--- src/rtl/not_arbiter.sv ---
// ---------------------------------------------------------------------------
// not_arbiter
//   N requesters share a single bitwise-inverter unit. A round-robin
//   arbiter picks one pending requester in IDLE and latches its operand.
//   EXEC drives the inverted operand and a one-cycle ack. DONE waits for the
//   served requester to drop req, which completes a 4-phase handshake.
//
// Parameters
//   N         number of requesters (2..8)
//   W         operand / result width
//
// Ports
//   clk       clock, rising edge active
//   rst_n     synchronous active-low reset
//   req       per-requester request, held until the matching ack
//   data_in   packed operands, requester i on [i*W +: W]
//   ack       one-hot, one-cycle result-valid pulse
//   data_out  registered ~operand of the served requester
//   out_id    index of the requester granted / last served
//   busy      high whenever the FSM is not in IDLE
// ---------------------------------------------------------------------------
module not_arbiter #(
  parameter int unsigned N = 4,
  parameter int unsigned W = 8
) (
  input  logic                 clk,
  input  logic                 rst_n,
  input  logic [N-1:0]         req,
  input  logic [N*W-1:0]       data_in,
  output logic [N-1:0]         ack,
  output logic [W-1:0]         data_out,
  output logic [$clog2(N)-1:0] out_id,
  output logic                 busy
);

  localparam int unsigned IW = $clog2(N);

  localparam logic [1:0] ST_IDLE = 2'd0;
  localparam logic [1:0] ST_EXEC = 2'd1;
  localparam logic [1:0] ST_DONE = 2'd2;

  logic [1:0]    state_q,    state_d;
  logic [IW-1:0] last_q,     last_d;
  logic [IW-1:0] out_id_q,   out_id_d;
  logic [W-1:0]  op_q,       op_d;
  logic [W-1:0]  data_out_q, data_out_d;
  logic [N-1:0]  ack_q,      ack_d;
  logic          busy_q,     busy_d;

  logic          gnt_found;
  logic [IW-1:0] gnt_idx;
  logic [W-1:0]  gnt_op;
  int unsigned   cand;

  // Round-robin pick: walk the ring starting just after the last grant.
  always_comb begin
    gnt_found = 1'b0;
    gnt_idx   = '0;
    cand      = 0;
    for (int unsigned k = 0; k < N; k++) begin
      cand = 32'(last_q) + 32'd1 + k;
      // last_q <= N-1 and k <= N-1, so one wrap is enough.
      if (cand >= N) cand = cand - N;
      if (!gnt_found && req[cand[IW-1:0]]) begin
        gnt_found = 1'b1;
        gnt_idx   = cand[IW-1:0];
      end
    end
  end

  // Operand of the requester being granted this cycle.
  always_comb begin
    gnt_op = '0;
    for (int unsigned i = 0; i < N; i++) begin
      if (gnt_idx == IW'(i)) gnt_op = data_in[i*W +: W];
    end
  end

  // Next-state and registered-output logic.
  always_comb begin
    state_d    = state_q;
    last_d     = last_q;
    out_id_d   = out_id_q;
    op_d       = op_q;
    data_out_d = data_out_q;
    ack_d      = '0;
    busy_d     = busy_q;

    case (state_q)
      ST_IDLE: begin
        if (gnt_found) begin
          state_d  = ST_EXEC;
          last_d   = gnt_idx;
          out_id_d = gnt_idx;
          op_d     = gnt_op;
        end
      end
      ST_EXEC: begin
        data_out_d = ~op_q;
        for (int unsigned i = 0; i < N; i++) begin
          ack_d[i] = (out_id_q == IW'(i));
        end
        state_d = ST_DONE;
      end
      ST_DONE: begin
        // Hold until the served requester releases its request.
        if (!req[out_id_q]) state_d = ST_IDLE;
      end
      default: begin
        state_d = ST_IDLE;
      end
    endcase

    busy_d = (state_d != ST_IDLE);
  end

  // State and output registers.
  always_ff @(posedge clk) begin
    if (!rst_n) begin
      state_q    <= ST_IDLE;
      last_q     <= IW'(N - 1);
      out_id_q   <= '0;
      op_q       <= '0;
      data_out_q <= '0;
      ack_q      <= '0;
      busy_q     <= 1'b0;
    end else begin
      state_q    <= state_d;
      last_q     <= last_d;
      out_id_q   <= out_id_d;
      op_q       <= op_d;
      data_out_q <= data_out_d;
      ack_q      <= ack_d;
      busy_q     <= busy_d;
    end
  end

  assign ack      = ack_q;
  assign data_out = data_out_q;
  assign out_id   = out_id_q;
  assign busy     = busy_q;

endmodule
--- config.mk ---
export PLATFORM = asap7
export DESIGN_NAME = not_arbiter
export DESIGN_NICKNAME = d
export VERILOG_FILES = /design/src/rtl/not_arbiter.sv
export SDC_FILE = /design/constraint.sdc
export NUM_CORES = 1
export LEC_CHECK = 0
export BUFFER_PORTS_ARGS = -buffer_cell BUFx4_ASAP7_75t_R
export CORE_MARGIN = 1.5
export CORE_UTILIZATION = 49
export CORNER = WC
export CTS_BUF_LIST = BUFx8_ASAP7_75t_R
export CTS_CLUSTER_SIZE = 14
export DETAILED_ROUTE_END_ITERATION = 7
export GPL_TIMING_DRIVEN = 0
export PLACE_DENSITY_LB_ADDON = 0.25
export REMOVE_ABC_BUFFERS = 1
export SETUP_SLACK_MARGIN = 2.0
export SYNTH_ARGS = -nofsm -noshare
export SYNTH_HDL_FRONTEND = slang
export SYNTH_SLANG_ARGS = --single-unit
--- constraint.sdc ---
# times in ps, capacitances in fF
create_clock -name clk -period 450 [get_ports clk]
set_clock_uncertainty 10 [all_clocks]
set_input_delay 45 -clock clk [delete_from_list [all_inputs] [get_ports clk]]
set_output_delay 45 -clock clk [all_outputs]
set_load 0.5 [all_outputs]
Word level (Yosys, flattened, before mapping)
Index checks and enable logic that the tools add are counted.
{"block": "totals", "reg_bits": 27, "input_bits": 38, "elab_cells": 74}
{"block": "classes", "add_sub_neg": 8, "order_cmp": 9, "eq_ne": 8, "n_mux": 29, "bitwise": 1, "n_reduce_logical": 12}
{"operator": "$mux W8", "n": 4}
{"operator": "$mux W2", "n": 10}
{"operator": "$lt A2 B3 Y1 const B", "n": 5}
{"operator": "$ge A4 B3 Y1 const B", "n": 3}
{"operator": "$bmux W1 S2", "n": 5}
{"operator": "$eq A2 B2 Y1 const B", "n": 5}
{"operator": "$mux W1", "n": 9}
{"operator": "$add A3 B2 Y4 const B", "n": 2}
{"operator": "$not A8 Y8", "n": 1}
{"operator": "$sub A2 B1 Y2 const B", "n": 4}
{"operator": "$eq A2 B1 Y1 const B", "n": 3}
{"operator": "$logic_not A2 Y1", "n": 3}
{"operator": "$pmux W2 S3", "n": 1}
{"operator": "$add A3 B1 Y4 const B", "n": 1}
{"operator": "$reduce_and A2 Y1", "n": 2}
{"operator": "$add A2 B1 Y3 const B", "n": 1}
{"operator": "$ge A3 B3 Y1 const B", "n": 1}
{"operator": "$logic_and A1 B1 Y1", "n": 3}
{"operator": "$logic_not A1 Y1", "n": 3}
{"operator": "$reduce_bool A2 Y1", "n": 1}

Depth between registers and ports, before layout
Gate-level depths: netlist of run 1.
{"block": "logic_depth", "word_depth": 20, "ltp_mapped": 9, "depth_no_buf": 6}

Worst setup path after synthesis of run 1
No wires, ideal clock.
{"block": "synth_path", "path_kind": "register to register", "from": "register last_q[1]", "to": "register op_q[7]", "setup_time_ps": 26.9, "arrival_time_ps": 417.5, "setup_slack_ps": -4.3, "path_stages_with_launch": 10, "path_buffers": 3, "path_cell_list": "DFFHQNx1 INVx1 AO21x1 AO32x1 BUFx6f NOR2x2 BUFx6f AO211x2 OA211x2 BUFx6f"}
{"block": "synth_between", "elab_chain_cells": 20, "word_cells_on_any_way": 47, "classes_between": "add/sub: 8; order compare: 4; eq/ne: 3; mux: 24; reduce/logical: 8"}
{"item": "from (decl)", "line": "43", "text": "logic [IW-1:0] last_q, last_d;"}
{"item": "from (signal assigned)", "line": "121", "text": "last_q <= IW'(N - 1);"}
{"item": "from (signal assigned)", "line": "129", "text": "last_q <= last_d;"}
{"item": "$add A2 B1 Y3 *", "line": "61", "text": "cand = 32'(last_q) + 32'd1 + k;"}
{"item": "branches (longest 19 deep; another with $add A3 B1 Y4)"}
{"item": "to (signal assigned)", "line": "131", "text": "op_q <= op_d;"}
{"item": "to (decl)", "line": "45", "text": "logic [W-1:0] op_q, op_d;"}
Mark *: on every way between the ends. The select of a mux whose other input is x is not followed.
A chain may end at the register's enable or synchronous reset.

Worst setup path in the final report of run 1
{"block": "layout_path", "from": "register last_q[1]", "to": "register op_q[3]"}
The elaborated chain is that of the path after synthesis.

==> run_results.csv, run 1 <==
group,metric,value,unit
outcome,outcome,"finished, final reports clean",
critical_path,crit_type,"reg2reg",
place,io_buffers,52,
synth,synth_cells,184,
global_routing,grt_overflow,0,
global_routing,grt_pass1_vias,1591,
synth,syn_avg_cell_area,0.127,µm²
drt,dr.first_iter.drc_count,12,
run,max-cap-violations,0,
critical_path,crit_required,500,ps
die,die_h,9.90,µm
drt,drcViolationCount,0,
synth,yosysUniqueCellTypes,26,
timing,tns,0,ps
critical_path,cp.arrival,488,ps
critical_path,critPathBufInv,1,
cells_and_area,finalNonFillerCells,269,
cells_and_area,final_common_cell,"BUFx4",
drt,dr_wl_m4,42,µm
clock_tree,htree_levels,1,
pwr,switchingPower,0.0469,mW
timing,fmax,2280,MHz
clock_tree,cts_tree,"done",
place,routabilityCongestion,0.484,
synth,synth_area,23.3,µm²
die,fp-row-count,25,
drt,wl_m3,198,µm
hold_path,holdPathEnd,"ack[1]",
timing,rsz0062_at_grt,"false",
critical_path,critical_path.slowest_cell,"DFFHQNx1",
drt,drtAntennaViolNets,0,
pwr,p_leak,361,nW
timing,setup_viol_count_final,0,
drt,vias,1626,
synth,synth_seq_cells,27,
hold_path,hold_class,"in2reg",
critical_path,worstSetupStartpointType,"flop",
clock_tree,cts_sinks,27,
pwr,pwr-share-seq,43.1,%
pwr,pwr-share-clk,20.3,%
pwr,powerDensity,5950,mW/mm²
critical_path,path_cells,"AND2x4 -> AO21x1 -> AO32x2 -> BUFx6f -> OA21x2 -> AO211x2 -> OA211x2",
die,initial_core_util,50.4,%
die,die_w,9.90,µm
die,core,46.3,µm²
critical_path,cp_max_fo,6,
drt,wl_per_cell,1.64,µm
hold_path,hold_depth,2,
timing,hold_viol,0,
timing,fin_crit,438,ps
global_routing,grt_pass1_wl,723,µm
critical_path,rr_worst_depth,7,
cells_and_area,syn2layout_area_growth,23.7,%
critical_path,r2r_end,"op_q[3]",
drt,wl_m2,169,µm
clock_tree,clk_latency,66,ps
clock_tree,clockBufferDepth,2,
critical_path,slowest_delay,102,ps
synth,synth_warnings,1,
pwr,internal_power,0.124,mW
pwr,swShare,27.3,%
place,placed_cells,258,
pwr,combPwrFrac,36.6,%
timing,min_period_over_period,97.3,%
synth,synth-seq-area-share,33.8,%
global_routing,grt_use_total,5.53,%
cells_and_area,utilization,62.3,%
clock_tree,cts-root-buf,"BUFx8",
cells_and_area,final_cell_mix,"52 x BUFx4, 26 x DFFHQNx1, 24 x INVx1",
place,dpl_worst_slack,-62.2,ps
clock_tree,clkTransAtPathRegs,27,ps
drt,first_pass_iters,4,
die,ioPinCount,53,
hold_path,min-delay-start,"rst_n",
critical_path,r2r_start,"last_q[1]",
clock_tree,numCtsBuffers,3,
critical_path,regToRegSetupSlack,12,ps
timing,slew_violations,0,
pwr,finalPower,0.172,mW
die,die_area,98.0,µm²
place,dpl.hpwl,362,µm
timing,setup_ws,12.0,ps
critical_path,cp-end-kind,"flop",
global_routing,grt_max_degree,19,
cells_and_area,drive_gt1_share,55.3,%
timing,slew_headroom,40.0,%
cells_and_area,antennaDiodeCount,0,
pwr,ir_drop,1.58,mV
timing,tightestPinTransition,192,ps
drt,vias_per_cell,6.04,
critical_path,cp_top_family,"compound AO/OA/AOI/OAI gates",
cells_and_area,final_net_count,258,
drt,routed_wl,442,µm
-- power groups by stage --
stage                     sequential [mW]  combinational [mW]  clock, mW
after floorplan                    0.0750              0.0413          0
after global placement             0.0757              0.0576          0
after detailed placement           0.0759              0.0585          0
after CTS                          0.0741              0.0623     0.0352
after global routing               0.0745              0.0661     0.0362
final                              0.0740              0.0628     0.0348
-- state kept, by name (all words and copies together), names as in the netlist --
signal and count:
last_q 2, op_q 8, state_q 2, busy 1, data_out 8, ack 4
out_id 2
-- routing by layer --
layer	share of wire [%]	track usage [%]	vias to the layer above
M3	45	10.0	81
M6	0	0	0
M7	0	0	-
M2	38	11.2	828
M4	9.5	2.55	22
M5	7.2	3.49	0
M1	-	-	695
-- worst reg2reg max path, stage delays in order, from the launching register on --
cell	delay [ps]
DFFHQNx1	102
AND2x4	43
AO21x1	36
AO32x2	74
BUFx6f	39
OA21x2	37
AO211x2	36
OA211x2	55
-- worst max-delay path by stage --
| stage | startpoint | endpoint | slack (ps) | depth (start not counted) |
|---|---|---|---|---|
| after global routing | last_q[1] | op_q[3] | 5 | 7 |
| after CTS | last_q[1] | op_q[3] | 3 | 7 |
| final | last_q[1] | op_q[3] | 12 | 7 |
| after floorplan | last_q[1] | op_q[0] | -23 | 6 |
| after global placement | last_q[1] | op_q[3] | -54 | 6 |
| after detailed placement | last_q[1] | op_q[3] | -62 | 6 |
-- through the flow --
step	hold slack, ps	area [µm²]
after floorplan	40.4	20.6
after global placement	90.3	27.4
after detailed placement	92.9	27.4
after CTS	23.9	28.7
after global routing	26.6	28.8
final	25.0	28.8
-- cell type report --
| type | instances | area, µm² |
|---|---|---|
| Fill cell | 246 | 17.5 |
| Multi-Input combinational cell | 103 | 11.6 |
| Sequential cell | 27 | 7.89 |
| Timing Repair Buffer | 59 | 6.11 |
| Tap cell | 50 | 1.46 |
| Inverter | 26 | 1.18 |
| Clock buffer | 3 | 0.525 |
| Clock inverter | 1 | 0.0583 |
-- timing repair --
action                                 CTS  global route
gates resized for setup                  2             1
setup buffers                            5             2
hold buffers                             0             0
setup endpoints to repair                8             7
endpoints found under the hold margin    0             0
pin swaps                                0             2
-- kinds of logic (layout without fill, tap and decap cells) --
| group | after synthesis | after routing | synth area share (%) |
|---|---|---|---|
| AO/OA/AOI/OAI | 75 | 75 | 38.4 |
| buffers and inverters | 54 | 89 | 16.4 |
| flip-flops | 27 | 27 | 33.8 |
| AND/OR/NAND/NOR | 28 | 28 | 11.4 |
-- synth_stat cells, drive strengths merged --
cell type | count | area [µm²]
AND3 | 4 | 0.350
OR3 | 2 | 0.175
DFFHQN | 27 | 7.87
OA211 | 20 | 2.33
OR2 | 4 | 0.350
OR4 | 3 | 0.306
AO211 | 7 | 1.63
BUF | 28 | 2.67
AND2 | 4 | 0.408
NOR2 | 2 | 0.233
NAND2 | 6 | 0.525
AO21 | 17 | 1.49
AND4 | 3 | 0.306
AOI221 | 1 | 0.204
AO221 | 2 | 0.292
OA21 | 18 | 1.84
INV | 26 | 1.17
AO32 | 1 | 0.117
AOI21 | 9 | 1.05
No activity file was read; power rests on OpenSTA's default activity.
==> inputs of run 2 (changes only) <==
--- a/config.mk
+++ b/config.mk
@@ -12,7 +12,6 @@
 export CTS_BUF_LIST = BUFx8_ASAP7_75t_R
 export CTS_CLUSTER_SIZE = 14
 export DETAILED_ROUTE_END_ITERATION = 7
-export GPL_TIMING_DRIVEN = 0
 export PLACE_DENSITY_LB_ADDON = 0.25
 export REMOVE_ABC_BUFFERS = 1
 export SETUP_SLACK_MARGIN = 2.0
==> run_results.csv, run 2 (synthesis gave the netlist of run 1 again) <==
group,metric,value,unit
outcome,outcome,"finished, final reports clean",
drt,routed_wl,446,µm
cells_and_area,final_common_cell,"BUFx4",
hold_path,hold_depth,2,
clock_tree,clkTransAtPathRegs,26,ps
cells_and_area,drive_gt1_share,55.0,%
die,die_w,9.90,µm
die,initial_core_util,50.4,%
place,dpl.hpwl,374,µm
hold_path,hold_class,"in2reg",
clock_tree,cts-root-buf,"BUFx8",
cells_and_area,syn2layout_area_growth,24.0,%
critical_path,crit_type,"reg2reg",
drt,dr.first_iter.drc_count,43,
global_routing,grt_overflow,0,
clock_tree,cts_sinks,27,
critical_path,cp.arrival,493,ps
drt,drcViolationCount,0,
timing,fin_crit,443,ps
place,io_buffers,52,
cells_and_area,final_net_count,261,
clock_tree,clockBufferDepth,2,
global_routing,grt_max_degree,19,
critical_path,cp-end-kind,"flop",
timing,rsz0062_at_grt,"false",
drt,vias_per_cell,6.04,
clock_tree,clk_latency,65,ps
clock_tree,htree_levels,1,
cells_and_area,antennaDiodeCount,0,
die,die_area,98.0,µm²
drt,wl_m2,168,µm
die,die_h,9.90,µm
critical_path,cp_max_fo,7,
timing,tns,0,ps
drt,wl_per_cell,1.64,µm
drt,dr_wl_m4,52,µm
cells_and_area,seq_area,7.87,µm²
timing,setup_viol_count_final,0,
timing,hold_viol,0,
pwr,ir_drop,1.67,mV
timing,fmax,2260,MHz
critical_path,crit_required,501,ps
drt,drtAntennaViolNets,0,
clock_tree,numCtsBuffers,3,
place,dpl_worst_slack,5.34,ps
drt,wl_m3,201,µm
cells_and_area,final_cell_mix,"52 x BUFx4, 27 x DFFHQNx1, 25 x INVx1",
timing,slew_violations,0,
timing,setup_ws,7.24,ps
cells_and_area,fillCellCount,254,
die,ioPinCount,53,
drt,first_pass_iters,2,
die,core,46.3,µm²
place,routabilityCongestion,0.494,
timing,tightestPinTransition,197,ps
run,max-cap-violations,0,
drt,vias,1643,
timing,min_period_over_period,98.4,%
timing,slew_headroom,38.5,%
pwr,p_leak,360,nW
clock_tree,cts_tree,"done",
global_routing,grt_pass1_wl,722,µm
critical_path,rr_worst_depth,7,
global_routing,grt_pass1_vias,1603,
critical_path,worstSetupStartpointType,"flop",
die,fp-row-count,25,
global_routing,grt_use_total,5.46,%
cells_and_area,finalNonFillerCells,272,
place,placed_cells,264,
pwr,powerDensity,5950,mW/mm²
cells_and_area,multi_input_area,11.6,µm²
## run 2: changes by cell type in the layout (fill, tap and decap cells not counted), sizes merged
cell  change
BUF       +3
## run 2: cell type report
type / count / share of cell area [%]
Sequential cell: 27 / 27.2
Multi-Input combinational cell: 103 / 40.2
Tap cell: 50 / 5.04
Clock buffer: 3 / 1.82
Timing Repair Buffer: 62 / 21.5
Clock inverter: 1 / 0.202
Inverter: 26 / 4.03
## run 2: report_power, final
part,switching [mW],leakage [nW],total [mW],internal [mW]
clock,0.0165,10.6,0.0348,0.0183
sequential,0.00500,76.2,0.0733,0.0682
combinational,0.0256,273,0.0639,0.0380
total,0.0471,360,0.172,0.125
## run 2: worst max-delay path, cell delays in order (launching register included)
cell,delay [ps]
DFFHQNx1,103
AND2x4,44
AO21x1,40
AO32x2,74
BUFx6f,38
OA21x2,37
AO211x2,35
OA211x2,54
## run 2: worst paths after layout
check | slack (ps) | startpoint | endpoint
worst max-delay path | 7 | last_q[1] | op_q[2]
worst max register to register | 7 | last_q[1] | op_q[2]
worst min-delay path | 26 | rst_n | ack[0]
worst min register to register | 92 | out_id[0] | ack[0]
## run 2: repair_timing
action,4_1_cts,5_1_grt
gates resized for setup,0,2
setup endpoints to repair,0,8
setup buffers,0,3
endpoints found under the hold margin,0,0
hold buffers,0,0
## run 2: per-layer routing
| metal | global-route usage [%] | share of wire [%] |
|---|---|---|
| M2 | 11.0 | 38 |
| M3 | 10.2 | 45 |
| M4 | 3.04 | 12 |
| M5 | 2.55 | 5.6 |
| M6 | 0 | 0 |
| M7 | 0 | 0 |
## run 2: stage by stage
stage / hold slack [ps] / cell area (µm²) / power (mW) / util, %
CTS: 25.6 / 28.5 / 0.171 / 61.6
detailed placement: 92.9 / 27.9 / 0.137 / 60.3
floorplan: 40.4 / 20.6 / 0.116 / -
global placement: 90.4 / 27.9 / 0.136 / 60.3
finish: 26.2 / 28.9 / 0.172 / 62.5
global route: 25.8 / 28.9 / 0.178 / 62.5
==> inputs of run 3 (changes only) <==
--- a/config.mk
+++ b/config.mk
@@ -5,9 +5,10 @@
 export SDC_FILE = /design/constraint.sdc
 export NUM_CORES = 1
 export LEC_CHECK = 0
+export ABC_AREA = 1
 export BUFFER_PORTS_ARGS = -buffer_cell BUFx4_ASAP7_75t_R
 export CORE_MARGIN = 1.5
-export CORE_UTILIZATION = 49
+export CORE_UTILIZATION = 51
 export CORNER = WC
 export CTS_BUF_LIST = BUFx8_ASAP7_75t_R
 export CTS_CLUSTER_SIZE = 14
==> run_results.csv, run 3 <==
group,metric,value,unit
synth,synth_area,29.4,µm²
critical_path,cp_max_fo,5,
die,ioPinCount,53,
die,fp-row-count,27,
die,core,55.1,µm²
die,initial_core_util,53.4,%
synth,synthTopCellsByArea,"DFFHQNx1 27%, NAND3x1 7.1%, NAND2x1 6.8%",
synth,yosys.area.top_type,"DFFHQNx1",
critical_path,startpoint,"last_q[0]",
critical_path,crit_type,"reg2reg",
cells_and_area,syn2layout_area_growth,30.3,%
drt,first_pass_iters,2,
global_routing,grt_max_degree,19,
synth,synth.most_common_cell,"INVx1",
critical_path,r2r_start,"last_q[0]",
drt,drtAntennaViolNets,0,
timing,setup_viol_count_final,14,
cells_and_area,seq_area,7.87,µm²
cells_and_area,fillCellCount,317,
global_routing,grt_use_total,6.04,%
timing,slew_violations,0,
synth,synth-seq-area-share,26.8,%
die,die_h,10.6,µm
synth,yosysUniqueCellTypes,29,
run,max-cap-violations,0,
synth,synth_seq_cells,27,
synth,synth_cells,246,
global_routing,grt_pass1_wl,912,µm
clock_tree,clkTransAtPathRegs,24,ps
clock_tree,cts_sinks,27,
drt,vias_per_cell,5.72,
cells_and_area,antennaDiodeCount,0,
cells_and_area,final_common_cell,"BUFx4",
critical_path,cp-end-kind,"flop",
timing,fin_crit,528,ps
outcome,violations,"negative setup slack",
place,dpl.hpwl,451,µm
cells_and_area,multi_input_area,17.8,µm²
timing,slew_headroom,54.4,%
drt,drcViolationCount,0,
timing,setup_ws,-78.3,ps
critical_path,critPathBufInv,2,
drt,dr.first_iter.drc_count,36,
synth,syn_avg_cell_area,0.120,µm²
clock_tree,htree_levels,1,
clock_tree,clk_latency,64,ps
synth,yosys_most_used_dff,"DFFHQNx1",
timing,min_period_over_period,117,%
critical_path,critical_path.slowest_cell,"DFFHQNx1",
synth,ys_top_cells_by_count,"43 x INVx1, 27 x DFFHQNx1, 23 x NAND2x1",
clock_tree,holdBufCountCts,0,
hold_path,min-delay-start,"rst_n",
global_routing,grt_overflow,0,
timing,fmax,1890,MHz
drt,routed_wl,525,µm
critical_path,path_cells,"BUFx3 -> XOR2x2 -> NOR2x1 -> NOR2x2 -> NAND3x2 -> OR2x2 -> NAND3x2 -> BUFx6f -> NOR2x1 -> AO21x1 -> AND2x2",
clock_tree,cts_tree,"done",
drt,vias,2110,
place,routabilityCongestion,0.503,
clock_tree,cts-root-buf,"BUFx8",
global_routing,grt_pass1_vias,2087,
critical_path,cp.arrival,582,ps
cells_and_area,final_net_count,354,
synth,synth_warnings,1,
timing,tightestPinTransition,146,ps
cells_and_area,drive_gt1_share,43.5,%
timing,hold_viol,0,
synth,ys_async_sr_fraction,0,%
cells_and_area,final_cell_mix,"52 x BUFx4, 43 x INVx1, 27 x DFFHQNx1",
critical_path,crit_required,503,ps
synth,synth.top_cell.area_share,26.8,%
hold_path,hold_class,"in2reg",
die,die_area,112,µm²
place,dpl_worst_slack,-74.6,ps
place,io_buffers,52,
clock_tree,clockBufferDepth,2,
critical_path,slowest_delay,110,ps
drt,wl_per_cell,1.42,µm
critical_path,cp_top_family,"simple AND/OR/NAND/NOR gates",
critical_path,worstSetupStartpointType,"flop",
timing,rsz0062_at_grt,"true",
outcome,outcome,"finished with violations",
die,die_w,10.6,µm
clock_tree,numCtsBuffers,3,
run 3: through the flow:
step	utilization, %	std cells	area [µm²]	setup TNS [ps]	hold slack (ps)
2_1_floorplan	-	228	27.4	-2619	45.9
3_3_place_gp	66.3	358	36.6	-777	87.5
3_5_place_dp	66.3	358	36.6	-856	88.2
4_1_cts	69.3	368	38.2	-776	26.4
5_1_grt	69.6	369	38.3	-1156	27.4
6_report	69.6	369	38.3	-892	28.2
run 3: worst reg2reg max path, delay by kind of cell (launching register included):
kind | cells | stage delay, ps
xor+xnor | 1 | 62
simple gates | 7 | 223
compound gates | 1 | 38
buf+inv | 2 | 86
flops | 1 | 110
run 3: timing repair:
action	in CTS	in global routing
gates cloned	2	0
endpoints found under the hold margin	0	0
setup buffers	4	1
pin swaps	6	6
setup endpoints to repair	14	14
resized for setup	16	1
run 3: kinds of logic (layout without fill, tap and decap cells):
| family | Yosys count | after routing | share of synthesized area, % |
|---|---|---|---|
| xor+xnor | 2 | 2 | 1.09 |
| compound gates | 50 | 50 | 18.1 |
| simple gates | 103 | 103 | 40.0 |
| flops | 27 | 27 | 26.8 |
| buf+inv | 64 | 133 | 14.0 |
run 3: worst paths after layout:
path / depth (start not counted) / to / slack, ps
worst min register to register: 2 / op_q[7] / 89
worst min-delay path: 2 / busy / 28
worst max-delay path: 11 / out_id[0] / -78
worst max register to register: 11 / out_id[0] / -78
run 3: final cells by class:
type | instances | area share, %
clock buffers | 3 | 1.37
clock inverters | 1 | 0.114
inverters | 46 | 5.51
multi-input cells | 155 | 46.5
flip-flops and latches | 27 | 20.5
well taps | 54 | 4.11
repair buffers | 83 | 21.9
run 3: per-layer routing:
layer	vias up	wire, µm	track usage, %
M7	-	0	0
M6	0	0	0
M5	0	31	2.31
M4	27	42	2.02
M3	82	236	11.4
M2	1092	215	13.7
M1	909	-	-
Power of run 3 is left out: the tool's default activity adds up to more than one toggle a clock period on the data nets, which glitch-free logic cannot reach.
